**config.mk**
```make
export PLATFORM = ihp-sg13g2
export DESIGN_NAME = binary_adder_seq_ctrl_flat
export DESIGN_NICKNAME = d
export VERILOG_FILES = /design/src/rtl/binary_adder_seq_ctrl_pkg.sv /design/src/rtl/binary_adder_seq_ctrl_if.sv /design/src/rtl/binary_adder_seq_ctrl_adder_chunk.sv /design/src/rtl/binary_adder_seq_ctrl.sv /design/src/flat_wrapper.sv
export SDC_FILE = /design/constraint.sdc
export NUM_CORES = 1
export LEC_CHECK = 0
export ABC_AREA = 0
export BUFFER_PORTS_ARGS = -buffer_cell sg13g2_buf_2
export CAP_MARGIN = 20
export CORE_MARGIN = 22
export CORE_UTILIZATION = 30
export CTS_BUF_LIST = sg13g2_buf_8
export CTS_CLUSTER_SIZE = 5
export DETAILED_ROUTE_END_ITERATION = 8
export GPL_TIMING_DRIVEN = 1
export PLACE_DENSITY = 0.49
export SLEW_MARGIN = 40
export SYNTH_ARGS = -nofsm -noshare
export SYNTH_HDL_FRONTEND = slang
export SYNTH_HIERARCHICAL = 1
export SYNTH_SLANG_ARGS = --single-unit
```
**constraint.sdc**
```tcl
create_clock -name ap_clk -period 2.9 [get_ports ap_clk]
set_input_delay 0.58 -clock ap_clk [delete_from_list [all_inputs] [get_ports ap_clk]]
set_output_delay 0.58 -clock ap_clk [all_outputs]
set_load 0.02 [all_outputs]
```
**src/rtl/binary_adder_seq_ctrl_pkg.sv**
```systemverilog
// Shared types and sizing helpers for the chunked sequential adder controller.
package binary_adder_pkg;

  typedef enum logic [1:0] {
    IDLE = 2'd0,
    RUN  = 2'd1,
    DONE = 2'd2
  } state_e;

  function automatic int nchunk(input int width, input int chunk);
    return (width + chunk - 1) / chunk;
  endfunction

  // Slice counter width; never below one bit even for a single slice.
  function automatic int idx_width(input int width, input int chunk);
    int n;
    n = nchunk(width, chunk);
    return $clog2((n < 2) ? 2 : n);
  endfunction

endpackage

```
**src/rtl/binary_adder_seq_ctrl_if.sv**
```systemverilog
// ap_ctrl_hs-style request/result bundle between a requester and the adder controller.
interface binary_adder_seq_ctrl_if #(
  parameter int WIDTH = 100
);
  logic             ap_start;
  logic             ap_ready;
  logic             ap_idle;
  logic             ap_done;
  logic [WIDTH-1:0] a;
  logic [WIDTH-1:0] b;
  logic             cin;
  logic [WIDTH-1:0] sum;
  logic             cout;

  modport master (
    output ap_start, a, b, cin,
    input  ap_ready, ap_idle, ap_done, sum, cout
  );

  modport slave (
    input  ap_start, a, b, cin,
    output ap_ready, ap_idle, ap_done, sum, cout
  );
endinterface

```
**src/rtl/binary_adder_seq_ctrl_adder_chunk.sv**
```systemverilog
// One CHUNK-bit combinational adder slice with carry in and carry out.
module adder_chunk #(
  parameter int CHUNK = 25
) (
  input  logic [CHUNK-1:0] a,
  input  logic [CHUNK-1:0] b,
  input  logic             ci,
  output logic [CHUNK-1:0] s,
  output logic             co
);
  assign {co, s} = {1'b0, a} + {1'b0, b} + {{CHUNK{1'b0}}, ci};
endmodule

```
**src/rtl/binary_adder_seq_ctrl.sv**
```systemverilog
// Sequencing controller: adds two WIDTH-bit operands one CHUNK-bit slice per cycle
// through a single adder slice, then presents a held sum/cout with an ap_done pulse.
module binary_adder_seq_ctrl
  import binary_adder_pkg::*;
#(
  parameter int WIDTH = 100,
  parameter int CHUNK = 25
) (
  input  logic                  ap_clk,
  input  logic                  ap_rst_n,
  binary_adder_seq_ctrl_if.slave bus
);

  localparam int NCHUNK = nchunk(WIDTH, CHUNK);
  localparam int IDXW   = idx_width(WIDTH, CHUNK);
  localparam int PADW   = NCHUNK * CHUNK;
  localparam int LASTW  = WIDTH - (NCHUNK - 1) * CHUNK;
  localparam logic [IDXW-1:0] LAST_IDX = IDXW'(NCHUNK - 1);

  state_e           state_q, state_d;
  logic [IDXW-1:0]  idx_q, idx_d;
  logic [WIDTH-1:0] op_a_q, op_a_d;
  logic [WIDTH-1:0] op_b_q, op_b_d;
  logic [PADW-1:0]  work_q, work_d;
  logic             carry_q, carry_d;
  logic [WIDTH-1:0] sum_q, sum_d;
  logic             cout_q, cout_d;

  logic             accept;
  logic [PADW-1:0]  a_pad, b_pad, work_nx;
  logic [CHUNK-1:0] a_sl [NCHUNK];
  logic [CHUNK-1:0] b_sl [NCHUNK];
  logic [CHUNK-1:0] slice_a, slice_b, slice_s;
  logic             slice_co, last_co;

  // Held in reset, no request may be accepted even though the state decodes as IDLE.
  assign accept = ap_rst_n && bus.ap_start && ((state_q == IDLE) || (state_q == DONE));

  // Zero padding above WIDTH masks the part of the last slice beyond the operands.
  assign a_pad = PADW'(op_a_q);
  assign b_pad = PADW'(op_b_q);

  genvar gi;
  for (gi = 0; gi < NCHUNK; gi++) begin : g_slice
    assign a_sl[gi] = a_pad[gi*CHUNK +: CHUNK];
    assign b_sl[gi] = b_pad[gi*CHUNK +: CHUNK];
    assign work_nx[gi*CHUNK +: CHUNK] =
        (idx_q == IDXW'(gi)) ? slice_s : work_q[gi*CHUNK +: CHUNK];
  end

  assign slice_a = a_sl[idx_q];
  assign slice_b = b_sl[idx_q];

  adder_chunk #(.CHUNK(CHUNK)) u_adder_chunk (
    .a  (slice_a),
    .b  (slice_b),
    .ci (carry_q),
    .s  (slice_s),
    .co (slice_co)
  );

  // A narrow last slice carries out of bit LASTW-1 into the first padding bit.
  if (LASTW == CHUNK) begin : g_full_last
    assign last_co = slice_co;
  end else begin : g_short_last
    assign last_co = slice_s[LASTW];
  end

  // State register
  always_ff @(posedge ap_clk) begin
    if (!ap_rst_n) begin
      state_q <= IDLE;
    end else begin
      state_q <= state_d;
    end
  end

  // Next-state logic
  always_comb begin
    state_d = state_q;
    case (state_q)
      IDLE:    state_d = accept ? RUN : IDLE;
      RUN:     state_d = (idx_q == LAST_IDX) ? DONE : RUN;
      DONE:    state_d = accept ? RUN : IDLE;
      default: state_d = IDLE;
    endcase
  end

  // Handshake outputs
  always_comb begin
    bus.ap_ready = accept;
    bus.ap_idle  = (state_q == IDLE);
    bus.ap_done  = (state_q == DONE);
  end

  assign bus.sum  = sum_q;
  assign bus.cout = cout_q;

  always_comb begin
    op_a_d  = op_a_q;
    op_b_d  = op_b_q;
    idx_d   = idx_q;
    carry_d = carry_q;
    work_d  = work_q;
    sum_d   = sum_q;
    cout_d  = cout_q;
    if (accept) begin
      op_a_d  = bus.a;
      op_b_d  = bus.b;
      carry_d = bus.cin;
      idx_d   = '0;
    end else if (state_q == RUN) begin
      work_d  = work_nx;
      carry_d = slice_co;
      idx_d   = idx_q + IDXW'(1);
      if (idx_q == LAST_IDX) begin
        sum_d  = work_nx[WIDTH-1:0];
        cout_d = last_co;
        idx_d  = '0;
      end
    end
  end

  always_ff @(posedge ap_clk) begin
    if (!ap_rst_n) begin
      idx_q   <= '0;
      op_a_q  <= '0;
      op_b_q  <= '0;
      work_q  <= '0;
      carry_q <= 1'b0;
      sum_q   <= '0;
      cout_q  <= 1'b0;
    end else begin
      idx_q   <= idx_d;
      op_a_q  <= op_a_d;
      op_b_q  <= op_b_d;
      work_q  <= work_d;
      carry_q <= carry_d;
      sum_q   <= sum_d;
      cout_q  <= cout_d;
    end
  end

endmodule

```
**src/flat_wrapper.sv**
```systemverilog
// flat-port wrapper written by rule: the top's interface ports become plain ports
module binary_adder_seq_ctrl_flat import binary_adder_pkg::*;
#(
  parameter int WIDTH = 100,
  parameter int CHUNK = 25
)
  (ap_clk, ap_rst_n, bus_ap_start, bus_a, bus_b, bus_cin, bus_ap_ready, bus_ap_idle, bus_ap_done, bus_sum, bus_cout);
  binary_adder_seq_ctrl_if #(.WIDTH(WIDTH)) bus_i ();
  input  logic ap_clk;
  input  logic ap_rst_n;
  input wire logic [$bits(bus_i.ap_start)-1:0] bus_ap_start;
  input wire logic [$bits(bus_i.a)-1:0] bus_a;
  input wire logic [$bits(bus_i.b)-1:0] bus_b;
  input wire logic [$bits(bus_i.cin)-1:0] bus_cin;
  output wire logic [$bits(bus_i.ap_ready)-1:0] bus_ap_ready;
  output wire logic [$bits(bus_i.ap_idle)-1:0] bus_ap_idle;
  output wire logic [$bits(bus_i.ap_done)-1:0] bus_ap_done;
  output wire logic [$bits(bus_i.sum)-1:0] bus_sum;
  output wire logic [$bits(bus_i.cout)-1:0] bus_cout;
  assign bus_i.ap_start = bus_ap_start;
  assign bus_i.a = bus_a;
  assign bus_i.b = bus_b;
  assign bus_i.cin = bus_cin;
  assign bus_ap_ready = bus_i.ap_ready;
  assign bus_ap_idle = bus_i.ap_idle;
  assign bus_ap_done = bus_i.ap_done;
  assign bus_sum = bus_i.sum;
  assign bus_cout = bus_i.cout;
  binary_adder_seq_ctrl #(.WIDTH(WIDTH), .CHUNK(CHUNK)) u_core (.ap_clk(ap_clk), .ap_rst_n(ap_rst_n), .bus(bus_i));
endmodule
```
======== Word level (Yosys, flattened, before mapping) ========
Cells that the tools add are included.
storage, ports and cells
  bits in registers ....................... 406
  logic and storage cells ................. 46
  bits of input ports ..................... 204
cells by class
  eq/ne operators ......................... 5
  order comparisons ....................... 1
  reductions and logical operators ........ 10
  add/subtract/negate cells ............... 3
  bitwise operators ....................... 3
  mux-type cells .......................... 16
operators with widths
  operator               count
  $mux W25               8
  $bmux W25 S2           2
  $add A25 B25 Y26       1
  $add A26 B1 Y26        1
  $eq A2 B2 Y1 const B   3
  $eq A2 B1 Y1 const B   2
  $logic_not A2 Y1       2
  $mux W2                2
  $pmux W2 S2            1
  $reduce_or A2 Y1       2
  $ge A3 B3 Y1 const B   1
  $mux W1                3
  $not A2 Y3             1
  $reduce_and A3 Y1      1
  $add A2 B1 Y2 const B  1
  $logic_and A1 B1 Y1    2
  $not A1 Y1             2
  $reduce_and A2 Y1      1
  $reduce_bool A2 Y1     1
  $logic_or A1 B1 Y1     1

======== Longest topological paths before layout ========
  word-level depth ........................ 8
  mapped depth ............................ 17
  depth with buffers taken out ............ 14

======== Hierarchy ========
The synthesis kept the hierarchy.
modules (own cells, without submodules)
  module                 instances  cells an instance  area an instance (sq um)
  binary_adder_seq_ctrl  1          1602               32011.5
  adder_chunk            1          220                2287.8

======== Least setup slack after synthesis ========
OpenSTA, ideal clock, no wires.
  kind .................................... reg-to-reg
  start ................................... reg u_core.idx_q[0]
  end ..................................... reg u_core.carry_q
  setup time .............................. 124 ps
  cell stages (with the launch flop) ...... 18
  arrival ................................. 2461 ps
  buffers on the path ..................... 3
  slack ................................... 315 ps
  cell sequence ........................... dfrbpq_1 > buf_8 > buf_2 > buf_2 > mux4_1 > xnor2_1 > nor2_1 > and3_1 > nand4_1 > and2_1 > a221oi_1 > nor4_1 > or4_1 > nor2b_1 > o21ai_1 > inv_1 > mux2_1 > a21oi_1
between the ends
  word-level cells in the longest chain between the ends .. 8
  elaborated cells on any way between the ends .. 11
ends and longest elaborated chain
  item                                         line                                     source
  start, declared                              binary_adder_seq_ctrl.sv:21              logic [IDXW-1:0] idx_q, idx_d;
  start signal, assigned                       binary_adder_seq_ctrl.sv:134             idx_q <= idx_d;
  $not A2 Y3 (not written as such)             binary_adder_seq_ctrl.sv:52              assign slice_b = b_sl[idx_q];
  $bmux W25 S2                                 binary_adder_seq_ctrl.sv:52
  $mux W25 (not written as such) (2 in a row)  binary_adder_seq_ctrl.sv:52
  net u_core.slice_b[6]                        binary_adder_seq_ctrl.sv:33              logic [CHUNK-1:0] slice_a, slice_b, slice_s;
  $add A25 B25 Y26                             binary_adder_seq_ctrl_adder_chunk.sv:11  assign {co, s} = {1'b0, a} + {1'b0, b} + {{CHUNK{1'b0}}, ci};
  $add A26 B1 Y26                              binary_adder_seq_ctrl_adder_chunk.sv:11
  net u_core.last_co                           binary_adder_seq_ctrl.sv:34              logic slice_co, last_co;
  $mux W1                                      binary_adder_seq_ctrl.sv:112             end else if (state_q == RUN) begin
  $mux W1                                      binary_adder_seq_ctrl.sv:107             if (accept) begin
  end signal, assigned                         binary_adder_seq_ctrl.sv:138             carry_q <= carry_d;
  end, declared                                binary_adder_seq_ctrl.sv:25              logic carry_q, carry_d;
The timed path passes the listed nets, and every way through them passes these cells. The select of a mux whose other input is x is not followed.
A chain may end at the register's enable or synchronous reset.

======== Final worst setup path ========
  start ................................... reg u_core.idx_q[0]
  end ..................................... reg u_core.carry_q
between the ends
  word-level cells in the longest chain between the ends .. 8
  elaborated cells on any way between the ends .. 11
ends and longest elaborated chain
  item                                         line                                     source
  $not A2 Y3 (not written as such)             binary_adder_seq_ctrl.sv:51              assign slice_a = a_sl[idx_q];
  $bmux W25 S2                                 binary_adder_seq_ctrl.sv:51
  $mux W25 (not written as such) (2 in a row)  binary_adder_seq_ctrl.sv:51
  net u_core.slice_a[6]                        binary_adder_seq_ctrl.sv:33
  $add A25 B25 Y26                             binary_adder_seq_ctrl_adder_chunk.sv:11
  $add A26 B1 Y26                              binary_adder_seq_ctrl_adder_chunk.sv:11
  net u_core.last_co                           binary_adder_seq_ctrl.sv:34
  $mux W1                                      binary_adder_seq_ctrl.sv:112
  $mux W1                                      binary_adder_seq_ctrl.sv:107
The timed path passes the listed nets, and every way through them passes these cells. The select of a mux whose other input is x is not followed.

==> metrics.txt <==
vias in the first global route=15.9k; Synth Warn #=5; vias after detailed routing=14.6k; Ant. Diodes=0; Clock power frac=32.6%; largest net degree at the start of global routing=17; grt Metal3 use=13.3%; DR vias/cell=5.46; H-tree Lvls=4; row cnt=89; initial core utilization=30.2%; Tot GR Track Use=7.66%; slowest cell delay on critical path=0.39 ns; sequential area share after synthesis=54.4%; GRT Metal4 Usage=0.155%; tap cell count=0; Inserted Clock Buffers=94; Pins Over Slew Limit=0; Final setup viols=0; Tightest Pin Transition=0.652 ns; Metal2 Wirelength=44100 um; CTS Hold Buffers Added=0; Comb pwr share=7.4%; worst path required time=3.14 ns; final-layout fill cell count=7260; pre-CTS WS=0.118 ns; routed length on Metal3=41400 um; CP Data Arrival Time=2.93 ns; status=finished with violations; Reg power frac=60.0%; register area=18700 sq um; worst skew pair latency=0.38 ns; routed length per placed instance=32.5 um; Die Wd=382 um; HPWL after DPL=71200 um; CTS tree=built; worst min path class=reg -> reg; count of cell types in the netlist=35; violated checks=fanout limit; gr ovfl total=0; Metal4 WL=1380 um; crit path kind=reg -> reg; worst path cell trace=buf_1 > mux4_1 > xnor2_1 > nor2_1 > and3_1 > nand4_1 > and2_1 > a221oi_1 > nor4_1 > or4_1 > nor2b_1 > o21ai_1 > inv_1 > mux2_1 > a21oi_1; Final period util=92.9%; drt total wl=86900 um; synthesized instance count=1822; GRT busiest layer=Metal2; Fin. Hold Viols=0; gpl congestion=0.557; clk buf depth=3; Fin Setup TNS=0 ns; Pwr per Cell Area=293 nW/um^2; CTS Root Cell=buf_8; Avg Inst Size Synth=18.8 sq um; IO buf count=307; max-cap violations=0; Final Skew=0.0174 ns; Synth Cell Area=34300 sq um; slowest CP cell=mux4_1; Critical Path Fanout Max=7; top_reg_cell synth=dfrbpq_1; slew margin rel.=74.0%; number of DRC markers in iteration 0=610; drc violations=0; # nets final=2875; Post-DP Area=39900 sq um; P&R area growth vs syn=23.4%; Die Span Y=382 um; Peak Freq=371 MHz; synthesis-stage register bit count=381; initial antenna violation count=0; core box area=114000 sq um; CP startpoint kind=register; switch share=17.7%; RSZ-0062 raised after global routing=no; crit end category=register; die area=146000 sq um; r2r setup slk=0.21 ns; Sink Count=381; Top Ports=308; P_sw=2.20 mW; First-pass DRT Iterations=4; post-route cell area=42300 sq um; share of cells above drive strength 1=16.2%; max-fanout violation count=1; Final ANT Viol Nets=0; Period minus WS final=2.69 ns; GRT Metal2 Usage=17.7%; Power Internal=10.2 mW; Leakage=4650 nW; Multi-input gate area=13000 sq um; Reg clk slew, reported paths=0.03 ns; Worst Slack Setup Final=0.207 ns; first-pass GRT wire length=125000 um; largest vdd supply drop=0.0101 V
## synth_stat cells (all sizes together) (3+ instances only)
cell,instances,area (sq um)
a21oi,18,163
nor2b,8,72.6
mux2,152,2760
a221oi,6,87.1
dfrbpq,381,18700
xor2,13,189
a22oi,4,43.4
mux4,50,1910
or2,7,68.9
nor2,23,167
inv,213,1160
nor4,5,65.3
and2,194,1760
nand3b,3,38.1
buf,138,1430
nand4,26,283
nand2,53,385
o21ai,254,2300
nand3,204,1850
xnor2,39,566
nor3,7,70.8
a21o,8,102
nand2b,9,81.6
## worst max-delay path: cells and delay by family, from the launching register on
kind | cells | cell delay (ns)
and+or+nand+nor | 7 | 0.97
muxes | 2 | 0.51
AOI/OAI and AO/OA | 3 | 0.40
xor gates and xnor gates | 1 | 0.16
buffers and inverters | 2 | 0.30
DFF | 1 | 0.20
## metrics by stage
stage          cells  util, %  power, mW  hold WS, ns
5_1_grt         2674     37.2       12.8        0.301
2_1_floorplan   2202        -       8.06        0.266
3_5_place_dp    2567     35.1       8.43        0.281
3_3_place_gp    2567     35.1       8.42        0.275
4_1_cts         2666     37.2       12.5        0.288
6_report        2674     37.2       12.4        0.287
## cells in the final DEF (no fill, tap or decap), types with 4 or more instances in the layout
master    netlist  routed
nor4_1          4       4
dfrbpq_1      381     381
tiehi           1     381
buf_1          86     183
buf_8           4     101
nand4_1        26      26
xor2_1         13      13
mux2_1        152     152
nand2_1        53      53
inv_1         213     214
buf_4          10       4
a21oi_1        18      18
nand2b_1        9       9
a22oi_1         4       4
buf_2          32     321
and2_1        194     193
o21ai_1       254     254
nor2b_1         8       8
nand3_1       204     204
xnor2_1        39      39
or2_1           4       4
a21o_1          8       8
nor3_1          6       6
mux4_1         50      50
a221oi_1        6       6
nor2_1         23      23
## repair_timing
action / CTS / global route
setup buffers: 0 / 8
endpoints found under the setup margin: 0 / 6
gates resized for setup: 0 / 5
## metal layers
| layer | vias up | part of all wire (%) |
|---|---|---|
| Metal4 | 0 | 1.6 |
| Metal2 | 6533 | 51 |
| Metal5 | - | 0 |
| Metal3 | 191 | 48 |
| Metal1 | 7870 | - |
## kinds of logic after synthesis
kind of cell / Yosys count / share of synthesized area, %
AOI/OAI and AO/OA: 290 / 7.87
other: 1 / 0.0212
and+or+nand+nor: 545 / 14.4
buffers and inverters: 351 / 7.54
xor gates and xnor gates: 52 / 2.20
DFF: 381 / 54.4
muxes: 202 / 13.6
## sequential cells by signal, indices dropped and copies added (netlist names)
register and flops:
u_core/a_pad 100, u_core/b_pad 100, u_core/bus.cout 1, u_core/bus.sum 100
u_core/carry_q 1, u_core/idx_q 2, u_core/state_q 2, u_core/work_q 75
## path summary, 6_finish.rpt
kind / start / endpoint / cells after the start
max: u_core/idx_q[0]$_SDFFE_PP0P_ / u_core/carry_q$_SDFFE_PN0P_ / 15
min: u_core/b_pad[1]$_SDFFE_PN0P_ / u_core/b_pad[1]$_SDFFE_PN0P_ / 2
max reg2reg: u_core/idx_q[0]$_SDFFE_PP0P_ / u_core/carry_q$_SDFFE_PN0P_ / 15
min reg2reg: u_core/b_pad[1]$_SDFFE_PN0P_ / u_core/b_pad[1]$_SDFFE_PN0P_ / 2
## final cells by class
type	instances	share of cell area (%)
Inverter	213	2.74
Multi-Input combinational cell	1089	30.8
Timing Repair Buffer	511	10.3
Sequential cell	381	44.1
Tie cell	381	6.53
Clock buffer	98	5.46
Clock inverter	1	0.0129
## power groups by stage
stage / logic [mW] / clock network (mW) / registers (mW)
after global routing: 1.02 / 4.35 / 7.46
after detailed placement: 0.914 / 0 / 7.51
after floorplan: 0.591 / 0 / 7.47
after CTS: 0.916 / 4.12 / 7.45
final: 0.916 / 4.05 / 7.45
after global placement: 0.904 / 0 / 7.52
(Power assumes the default switching activity.)
